`src/rtl/calc_top.sv`:
```
// calc_top: four-function decimal keypad calculator with an eight-digit seven-segment display.
//
// Ports
//   clock     rising-edge system clock
//   reset     asynchronous, active-low reset
//   cmd       key code: 0-9 digit, 1010 add, 1011 sub, 1100 mul, 1101 clear, 1110 equals,
//             1111 backspace
//   displays  eight seven-segment digits (gfedcba, active-high), displays[0] least significant
//   status    00 ready, 01 busy (calculating), 10 error
//   EA        current FSM state
//   PE        next FSM state (combinational)
//
// Build option
//   CALC_BACKSPACE_EN  when defined, 1111 deletes the least-significant digit of the operand
//                      being entered; otherwise 1111 is ignored.
module calc_top (
  input  logic            clock,
  input  logic            reset,
  input  logic [3:0]      cmd,
  output logic [7:0][6:0] displays,
  output logic [1:0]      status,
  output logic [2:0]      EA,
  output logic [2:0]      PE
);

  typedef enum logic [2:0] {
    StWaitA  = 3'd0,
    StWaitB  = 3'd1,
    StCalc   = 3'd2,
    StResult = 3'd3,
    StError  = 3'd4
  } state_e;

  localparam logic [1:0]  OpAdd        = 2'd0;
  localparam logic [1:0]  OpSub        = 2'd1;
  localparam logic [1:0]  OpMul        = 2'd2;
  localparam logic [26:0] EightDigits  = 27'd10_000_000;
  localparam logic [26:0] MaxNegMag    = 27'd9_999_999;
  localparam logic [26:0] MaxPos       = 27'd99_999_999;
  localparam logic signed [29:0] AsMin = -30'sd9_999_999;
  localparam logic signed [29:0] AsMax = 30'sd99_999_999;
  // Multiplier operand is 27 bits wide, one bit consumed per cycle.
  localparam logic [4:0]  MulLastCycle = 5'd26;
  localparam logic [6:0]  SegMinus     = 7'b1000000;
  localparam logic [6:0]  SegE         = 7'b1111001;

  state_e             state_q, state_d;
  logic [3:0]         cmd_q;
  logic signed [27:0] a_q, a_d;       // A doubles as the result register
  logic [26:0]        b_q, b_d;
  logic [1:0]         op_q, op_d;
  logic               b_ent_q, b_ent_d; // a B digit has been entered
  logic [53:0]        mcand_q, mcand_d;
  logic [53:0]        prod_q, prod_d;
  logic [26:0]        mplier_q, mplier_d;
  logic [4:0]         cnt_q, cnt_d;

  // Key decode: a key acts only on the cycle it differs from the previous sample.
  logic       key_new, is_digit, is_op, is_clear, is_eq;
  logic [1:0] op_key;

  assign key_new  = (cmd != cmd_q);
  assign is_digit = key_new && (cmd <= 4'd9);
  assign is_op    = key_new && (cmd >= 4'd10) && (cmd <= 4'd12);
  assign is_clear = key_new && (cmd == 4'd13);
  assign is_eq    = key_new && (cmd == 4'd14);
  assign op_key   = cmd[1:0] ^ 2'b10;

  // Operand editing; A is never negative while it is being typed.
  logic [26:0] a_mag, opnd, opnd_app;
  logic        digit_ok;

  assign a_mag    = a_q[27] ? (~a_q[26:0] + 27'd1) : a_q[26:0];
  assign opnd     = (state_q == StWaitB) ? b_q : a_q[26:0];
  assign opnd_app = opnd * 27'd10 + {23'd0, cmd};
  assign digit_ok = (opnd < EightDigits) && !((cmd == 4'd0) && (opnd == '0));

`ifdef CALC_BACKSPACE_EN
  logic        is_bksp;
  logic [26:0] opnd_bs;
  assign is_bksp = key_new && (cmd == 4'd15);
  assign opnd_bs = opnd / 27'd10;
`endif

  // Add/sub complete in a single cycle.
  logic signed [29:0] as_res;
  logic               as_ok;

  assign as_res = (op_q == OpSub) ? ({{2{a_q[27]}}, a_q} - {3'b000, b_q})
                                  : ({{2{a_q[27]}}, a_q} + {3'b000, b_q});
  assign as_ok  = (as_res >= AsMin) && (as_res <= AsMax);

  // Shift-add multiply on |A| * B; sign restored at the end.
  logic [53:0] prod_nx;
  logic        mul_neg, mul_ok;
  logic [27:0] mul_val;

  assign prod_nx = prod_q + (mplier_q[0] ? mcand_q : '0);
  assign mul_neg = a_q[27] && (prod_nx != '0);
  assign mul_ok  = mul_neg ? (prod_nx <= {27'd0, MaxNegMag}) : (prod_nx <= {27'd0, MaxPos});
  assign mul_val = mul_neg ? (~{1'b0, prod_nx[26:0]} + 28'd1) : {1'b0, prod_nx[26:0]};

  logic        calc_done, calc_ok;
  logic [27:0] calc_val;

  assign calc_done = (op_q != OpMul) || (cnt_q == MulLastCycle);
  assign calc_ok   = (op_q == OpMul) ? mul_ok : as_ok;
  assign calc_val  = (op_q == OpMul) ? mul_val : as_res[27:0];

  always_comb begin
    state_d  = state_q;
    a_d      = a_q;
    b_d      = b_q;
    op_d     = op_q;
    b_ent_d  = b_ent_q;
    mcand_d  = mcand_q;
    prod_d   = prod_q;
    mplier_d = mplier_q;
    cnt_d    = cnt_q;

    if (is_clear && (state_q != StCalc)) begin
      a_d     = '0;
      b_d     = '0;
      op_d    = OpAdd;
      b_ent_d = 1'b0;
      state_d = StWaitA;
    end else begin
      case (state_q)
        StWaitA: begin
          if (is_digit) begin
            if (digit_ok) a_d = {1'b0, opnd_app};
          end else if (is_op) begin
            op_d    = op_key;
            b_d     = '0;
            b_ent_d = 1'b0;
            state_d = StWaitB;
          end
`ifdef CALC_BACKSPACE_EN
          else if (is_bksp) a_d = {1'b0, opnd_bs};
`endif
        end
        StWaitB: begin
          if (is_digit) begin
            if (digit_ok) begin
              b_d     = opnd_app;
              b_ent_d = 1'b1;
            end
          end else if (is_op) begin
            if (!b_ent_q) op_d = op_key;
          end else if (is_eq) begin
            mcand_d  = {27'd0, a_mag};
            mplier_d = b_q;
            prod_d   = '0;
            cnt_d    = '0;
            state_d  = StCalc;
          end
`ifdef CALC_BACKSPACE_EN
          else if (is_bksp) b_d = opnd_bs;
`endif
        end
        StCalc: begin
          if (op_q == OpMul) begin
            prod_d   = prod_nx;
            mcand_d  = mcand_q << 1;
            mplier_d = mplier_q >> 1;
            cnt_d    = cnt_q + 5'd1;
          end
          if (calc_done) begin
            if (calc_ok) begin
              a_d     = calc_val;
              b_d     = '0;
              b_ent_d = 1'b0;
              state_d = StResult;
            end else begin
              state_d = StError;
            end
          end
        end
        StResult: begin
          if (is_digit) begin
            a_d     = {24'd0, cmd};
            b_d     = '0;
            b_ent_d = 1'b0;
            state_d = StWaitA;
          end else if (is_op) begin
            op_d    = op_key;
            b_d     = '0;
            b_ent_d = 1'b0;
            state_d = StWaitB;
          end
        end
        StError: ;
        default: state_d = StWaitA;
      endcase
    end
  end

  always_ff @(posedge clock or negedge reset) begin
    if (!reset) begin
      state_q  <= StWaitA;
      cmd_q    <= 4'hF;
      a_q      <= '0;
      b_q      <= '0;
      op_q     <= OpAdd;
      b_ent_q  <= 1'b0;
      mcand_q  <= '0;
      prod_q   <= '0;
      mplier_q <= '0;
      cnt_q    <= '0;
    end else begin
      state_q  <= state_d;
      cmd_q    <= cmd;
      a_q      <= a_d;
      b_q      <= b_d;
      op_q     <= op_d;
      b_ent_q  <= b_ent_d;
      mcand_q  <= mcand_d;
      prod_q   <= prod_d;
      mplier_q <= mplier_d;
      cnt_q    <= cnt_d;
    end
  end

  assign EA = state_q;
  assign PE = state_d;

  always_comb begin
    status = 2'b00;
    if (state_q == StCalc)       status = 2'b01;
    else if (state_q == StError) status = 2'b10;
  end

  function automatic logic [6:0] seg_font(input logic [3:0] d);
    logic [6:0] s;
    case (d)
      4'd0:    s = 7'b0111111;
      4'd1:    s = 7'b0000110;
      4'd2:    s = 7'b1011011;
      4'd3:    s = 7'b1001111;
      4'd4:    s = 7'b1100110;
      4'd5:    s = 7'b1101101;
      4'd6:    s = 7'b1111101;
      4'd7:    s = 7'b0000111;
      4'd8:    s = 7'b1111111;
      4'd9:    s = 7'b1101111;
      default: s = 7'b0000000;
    endcase
    return s;
  endfunction

  // B is shown once its first digit arrives; CALC keeps showing whatever WAIT_B showed.
  logic        show_b, disp_neg, minus_done;
  logic [26:0] disp_rem;

  assign show_b   = b_ent_q && ((state_q == StWaitB) || (state_q == StCalc));
  assign disp_neg = !show_b && a_q[27];

  always_comb begin
    displays   = '0;
    minus_done = 1'b0;
    disp_rem   = show_b ? b_q : a_mag;
    if (state_q == StError) begin
      displays[0] = SegE;
    end else begin
      for (int i = 0; i < 8; i++) begin
        if ((i == 0) || (disp_rem != '0)) begin
          displays[i] = seg_font(4'(disp_rem % 27'd10));
        end else if (disp_neg && !minus_done) begin
          displays[i] = SegMinus;
          minus_done  = 1'b1;
        end
        disp_rem = disp_rem / 27'd10;
      end
    end
  end

endmodule

```
`config.mk`:
```
export PLATFORM = ihp-sg13g2
export DESIGN_NAME = calc_top
export DESIGN_NICKNAME = d
export VERILOG_FILES = /design/src/rtl/calc_top.sv
export SDC_FILE = /design/constraint.sdc
export NUM_CORES = 1
export LEC_CHECK = 0
export BUFFER_PORTS_ARGS = -buffer_cell sg13g2_buf_4
export CAP_MARGIN = 0
export CORE_UTILIZATION = 60
export DETAILED_ROUTE_END_ITERATION = 10
export PLACE_DENSITY_LB_ADDON = 0.05
export SETUP_SLACK_MARGIN = 0.1
export SLEW_MARGIN = 20
export SYNTH_ARGS = -nofsm -noshare
export SYNTH_HDL_FRONTEND = slang
export SYNTH_SLANG_ARGS = --single-unit
```
`constraint.sdc`:
```
create_clock -name clock -period 14.3 [get_ports clock]
set_input_delay 2.86 -clock clock [delete_from_list [all_inputs] [get_ports clock]]
set_output_delay 2.86 -clock clock [all_outputs]
set_load 0.01 [all_outputs]
```
==> impl_metrics.env, run 1 <==
export IMPL_cap_violations=0
export IMPL_hold_start="cnt_q[3]"
export IMPL_whs_ps=277
export IMPL_grtUsageTotal_pct=14.0
export IMPL_ys_types=43
export IMPL_hold_class="flop to flop"
export IMPL_drc=0
export IMPL_syn_avg_cell_area_um2=11.3
export IMPL_cts_tree="built"
export IMPL_vias=41900
export IMPL_wl_per_cell_um=27.3
export IMPL_overflow=0
export IMPL_worstPathRequired_ps=11440
export IMPL_fin_ws_ps=810
export IMPL_fmax_mhz=74.1
export IMPL_routabilityCongestion=0.547
export IMPL_antenna_cells=0
export IMPL_port_buffers=69
export IMPL_place_inst=5817
export IMPL_worstMarginPinSlew_ps=702
export IMPL_critPathLaunchType="flop"
export IMPL_netlist_instances=6229
export IMPL_num_rows=90
export IMPL_ctsLongestPathBuffers=3
export IMPL_ys_warn_count=1
export IMPL_synthFlopType="dfrbpq_1"
export IMPL_yosysSeqAreaShare_pct=14.2
export IMPL_nWellTaps=0
export IMPL_grt_max_degree=9
export IMPL_final_hold_viol_count=0
export IMPL_synth_fp_nets=6235
export IMPL_drt_first_pass_iters=5
export IMPL_hpwl_um=129000
export IMPL_fp_dieW_um=378
export IMPL_dieArea_mm2=0.143
export IMPL_cp_startpoint="EA[0]"
export IMPL_critPathCaptureType="primary output"
export IMPL_pre_cts_ws_ps=599
export IMPL_ys_seq_elements=205
export IMPL_grt_pass1_wl_um=252000
export IMPL_crit_fanout=8
export IMPL_critPathKind="flop to primary output"
export IMPL_clock_tree_root_cell="buf_16"
export IMPL_rr_startpoint="prod_q[0]"
export IMPL_instances_no_fill=5892
export IMPL_finalCriticalPeriod_ps=13490
export IMPL_rsz0062_at_grt="false"
export IMPL_final_layout_size_suffix_gt1_share_pct=4.55
export IMPL_nNetsFinal=5897
export IMPL_fin_skew_ps=8.19
export IMPL_clock_sinks=205
export IMPL_drv_fanout=0
export IMPL_cts_buffers=31
export IMPL_critPathSlowestCell="a221oi_1"
export IMPL_syn2layout_area_growth_pct=-5.01
export IMPL_start_util_pct=60.6
export IMPL_fin_tns_setup_ps=0
export IMPL_antenna_found_initial=0
export IMPL_relSlewSlack_pct=72.0
export IMPL_die_h_um=378
export IMPL_cts_hold_buffers=0
export IMPL_status="complete, no violations"
export IMPL_path_clk_slew_ps=30
export IMPL_drt_iter0_markers=3031
export IMPL_maxSlewViolCount=0
export IMPL_coreArea_mm2=0.116
export IMPL_num_io_pins=70
export IMPL_fin_crit_sh_pct=94.3
export IMPL_postRouteWirelength_um=161000
export IMPL_cts_max_level=2
export IMPL_insertion_delay_ps=260
export IMPL_arrival_ps=10630
export IMPL_setup_violations=0
export IMPL_final_antenna_net_count=0
export IMPL_timing_critical_path_mode_cell="buf_1"
export IMPL_vias_per_cell=7.11
export IMPL_first_global_vias=39900
export IMPL_cpPeakStageDelay_ps=320
export IMPL_syn_area_mm2=0.0705
==> critical path, delay by kind of cell (launching register included) <==
family | cells | cell delay [ps]
flip-flops | 1 | 190
buffers and inverters | 14 | 2630
AND/OR/NAND/NOR | 14 | 2370
XOR/XNOR | 2 | 340
AO/OA/AOI/OAI | 21 | 3850
multiplexers | 4 | 940
==> cell usage in the layout (no fill, tap or decap), types with 26 or more instances in the layout <==
cell      instances
nor3_1          200
a22oi_1         192
and3_1           49
nor2_1          515
o21ai_1         660
mux2_1          134
a221oi_1        184
xnor2_1         292
nand2b_1        105
nand3b_1         31
a21o_1          188
a21oi_2          26
buf_16           33
and4_1           44
nand3_1         257
a21oi_1         463
and2_1          184
or4_1            33
xor2_1           97
nor4_2           29
nand2_1         673
nor4_1           71
or3_1            58
buf_4            71
inv_1           200
nor2b_1          71
buf_1           525
dfrbpq_1        205
or2_1            82
nand4_1         107
==> stage by stage <==
stage               cell area [µm²]  utilization [%]
finish                        67000             57.5
global route                  67000             57.5
CTS                           66600             57.2
detailed placement            65100             55.9
global placement              65100             55.9
floorplan                     70500                -
==> layout make-up <==
class                           count  area [µm²]
Clock buffer                       34        1520
Fill cell                        7066       49400
Inverter                          210        1160
Multi-Input combinational cell   4835       49300
Sequential cell                   205       10000
Timing Repair Buffer              608        4990
==> Yosys cell counts, drive strengths merged (192+ instances only) <==
library cell,count,area share [%]
buf,979,14
nand2,695,7.3
o21ai,660,8.5
nor2,538,5.6
a21oi,489,6.5
xnor2,292,6.0
nand3,257,3.3
nor3,218,3.0
inv,210,1.6
dfrbpq,205,14
a21o,194,3.5
a22oi,192,3.0
==> final timing paths <==
check,to,depth (start not counted),slack (ps)
worst max-delay path,displays[45],55,810
worst min-delay path,cnt_q[3],1,280
worst max register to register,a_q[1],43,4960
worst min register to register,cnt_q[3],1,280
max in group asynchronous,mcand_q[21],8,9840
min in group asynchronous,mcand_q[50],1,2790
==> layer usage <==
layer | wire, µm | GRT usage, % | up-vias
Metal5 | 395 | 0 | -
Metal4 | 8460 | 0.435 | 49
Metal3 | 77100 | 24.2 | 1563
Metal2 | 74800 | 32.0 | 19500
Metal1 | - | - | 20800
==> cell families after synthesis <==
logic type / count (synthesis) / share of synthesized area, %
simple gates: 2586 / 32.8
compound gates: 1719 / 25.2
buf+inv: 1189 / 16.0
xor+xnor: 389 / 8.01
flops: 205 / 14.2
mux: 141 / 3.75
==> flip-flops by register name, summed over array words and instances, names as in the netlist <==
signal    flops
cnt_q         5
mplier_q     27
cmd_q         4
EA            3
a_q          28
op_q          2
prod_q       54
b_ent_q       1
b_q          27
mcand_q      54
==> what timing repair did <==
| action | 4_1_cts | 5_1_grt |
|---|---|---|
| endpoints found under the setup margin | 0 | 42 |
| setup buffers | 0 | 41 |
| resized for setup | 0 | 6 |
Power of run 1 is left out: the tool's default activity adds up to more than one toggle a clock period on the data nets, which glitch-free logic cannot reach.
==> inputs of run 2 (changes only) <==
BUFFER_PORTS_ARGS = unset   (was -buffer_cell sg13g2_buf_4)
CTS_BUF_LIST = sg13g2_buf_4   (was unset)
DONT_BUFFER_PORTS = 1   (was unset)
==> run 2 against run 1 <==
Net effect:
- via count shrank 0.66%
- die area is the same
- count of clock-buffer cells in the layout increased by 15
- register-to-register slack worse by 90 ps
- first-iteration DRC count fell by 5.7%
- final cell count decreased by 0.46%
- utilization fell by 1.4 points
- critical path type unchanged
- critical endpoint is now displays[42]
==> impl_metrics.env, run 2 (synthesis gave the netlist of run 1 again) <==
export IMPL_drt_metal2_wl_um=71900
export IMPL_drv_fanout=0
export IMPL_worstPathRequired_ps=11440
export IMPL_grtUsageTotal_pct=13.7
export IMPL_hpwl_um=123000
export IMPL_critPathLaunchType="flop"
export IMPL_fin_ws_ps=847
export IMPL_fin_crit_sh_pct=94.1
export IMPL_drc=0
export IMPL_syn2layout_area_growth_pct=-7.30
export IMPL_wl_metal4_um=7520
export IMPL_antenna_cells=0
export IMPL_final_layout_size_suffix_gt1_share_pct=3.92
export IMPL_status="complete, no violations"
export IMPL_hold_start="mplier_q[8]"
export IMPL_fp_dieW_um=378
export IMPL_cap_violations=0
export IMPL_first_global_vias=39700
export IMPL_cpPeakStageDelay_ps=350
export IMPL_clock_sinks=205
export IMPL_pre_cts_ws_ps=654
export IMPL_cts_tree="built"
export IMPL_metal3WireLength_um=76400
export IMPL_crit_fanout=8
export IMPL_grt_pass1_wl_um=247000
export IMPL_fill_cells=7043
export IMPL_critPathKind="flop to primary output"
export IMPL_relSlewSlack_pct=71.8
export IMPL_critPathSlowestCell="nor4_2"
export IMPL_layout_common_cells="672 x nand2_1, 660 x o21ai_1, 526 x buf_1, 516 x nor2_1, 462 x a21oi_1"
export IMPL_coreArea_mm2=0.116
export IMPL_start_util_pct=60.6
export IMPL_holdPathStages=2
export IMPL_wl_per_cell_um=26.6
export IMPL_drt_first_pass_iters=5
export IMPL_num_rows=90
export IMPL_cp_startpoint="a_q[12]"
export IMPL_final_antenna_net_count=0
export IMPL_largestRegisters="mcand_q x54, prod_q x54, a_q x28"
export IMPL_critPathCaptureType="primary output"
export IMPL_rsz0062_at_grt="false"
export IMPL_vias_per_cell=7.09
export IMPL_insertion_delay_ps=420
export IMPL_regToRegSetupSlack_ps=4870
export IMPL_fin_skew_ps=30.8
export IMPL_die_h_um=378
export IMPL_worstHoldEndpoint="mplier_q[8]"
export IMPL_cts_max_level=3
export IMPL_worstMarginPinSlew_ps=708
export IMPL_postRouteWirelength_um=156000
export IMPL_clock_tree_root_cell="buf_4"
export IMPL_dieArea_mm2=0.143
export IMPL_timing_critical_path_mode_cell="buf_1"
export IMPL_num_io_pins=70
export IMPL_rr_startpoint="prod_q[0]"
export IMPL_port_buffers=0
export IMPL_cts_buffers=46
export IMPL_overflow=0
export IMPL_nWellTaps=0
export IMPL_ctsLongestPathBuffers=3
export IMPL_path_clk_slew_ps=50
export IMPL_fin_tns_setup_ps=0
export IMPL_hold_class="flop to flop"
export IMPL_fmax_mhz=74.3
export IMPL_vias=41600
export IMPL_nNetsFinal=5853
export IMPL_arrival_ps=10590
export IMPL_final_hold_viol_count=0
export IMPL_maxSlewViolCount=0
export IMPL_setup_violations=0
export IMPL_worstReg2RegEnd="b_q[12]"
export IMPL_reg2reg_depth=45
export IMPL_final_common_cell="nand2_1"
export IMPL_utilization_pct=56.2
export IMPL_top_layer="Metal5"
export IMPL_routabilityCongestion=0.529
export IMPL_finalCriticalPeriod_ps=13450
export IMPL_grt_max_degree=206
export IMPL_whs_ps=286
export IMPL_drt_iter0_markers=2859
export IMPL_antenna_found_initial=0
==> run 2: cell count changes in the layout (fill, tap and decap cells not counted), moves of 5 or more <==
cell and delta:
inv_1 +12, buf_2 +9, inv_2 +5, buf_16 -33, buf_4 -20
==> run 2: worst max path at each step <==
stage,end
2_1_floorplan,displays[47]
3_3_place_gp,displays[47]
3_5_place_dp,displays[48]
4_1_cts,displays[48]
5_1_grt,displays[52]
6_report,displays[42]
==> run 2: repair_timing <==
item	CTS	global route
endpoints found under the setup margin	0	42
hold buffers	0	0
hold endpoints to repair	0	0
setup buffers	0	78
gates resized for setup	0	9
==> run 2: final cells by class <==
class,count,area (µm²),share of cell area [%]
flip-flops and latches,205,10000,15.4
inverters,210,1160,1.78
repair buffers,549,4080,6.24
clock inverters,17,102,0.155
clock buffers,49,711,1.09
multi-input cells,4835,49300,75.4
==> run 2: per-stage QoR <==
step                      cell area [µm²]  instances
after floorplan                     70500       6229
after global placement              63900       5721
after detailed placement            63900       5721
after CTS                           64700       5787
after global routing                65400       5865
final                               65400       5865
==> run 2: worst max-delay path: cells and delay by family (launching register included) <==
family	cells	cell delay, ps
DFF	1	260
muxes	2	420
and+or+nand+nor	26	3960
AOI/OAI and AO/OA	15	2490
buffers and inverters	17	2960
xor gates and xnor gates	1	90
==> run 2: metal layers <==
layer | global-route usage [%] | vias to the layer above
Metal1 | - | 20700
Metal5 | 0 | -
Metal4 | 0.235 | 36
Metal2 | 30.8 | 19500
Metal3 | 24.1 | 1410
Power of run 2 is left out for the same reason.
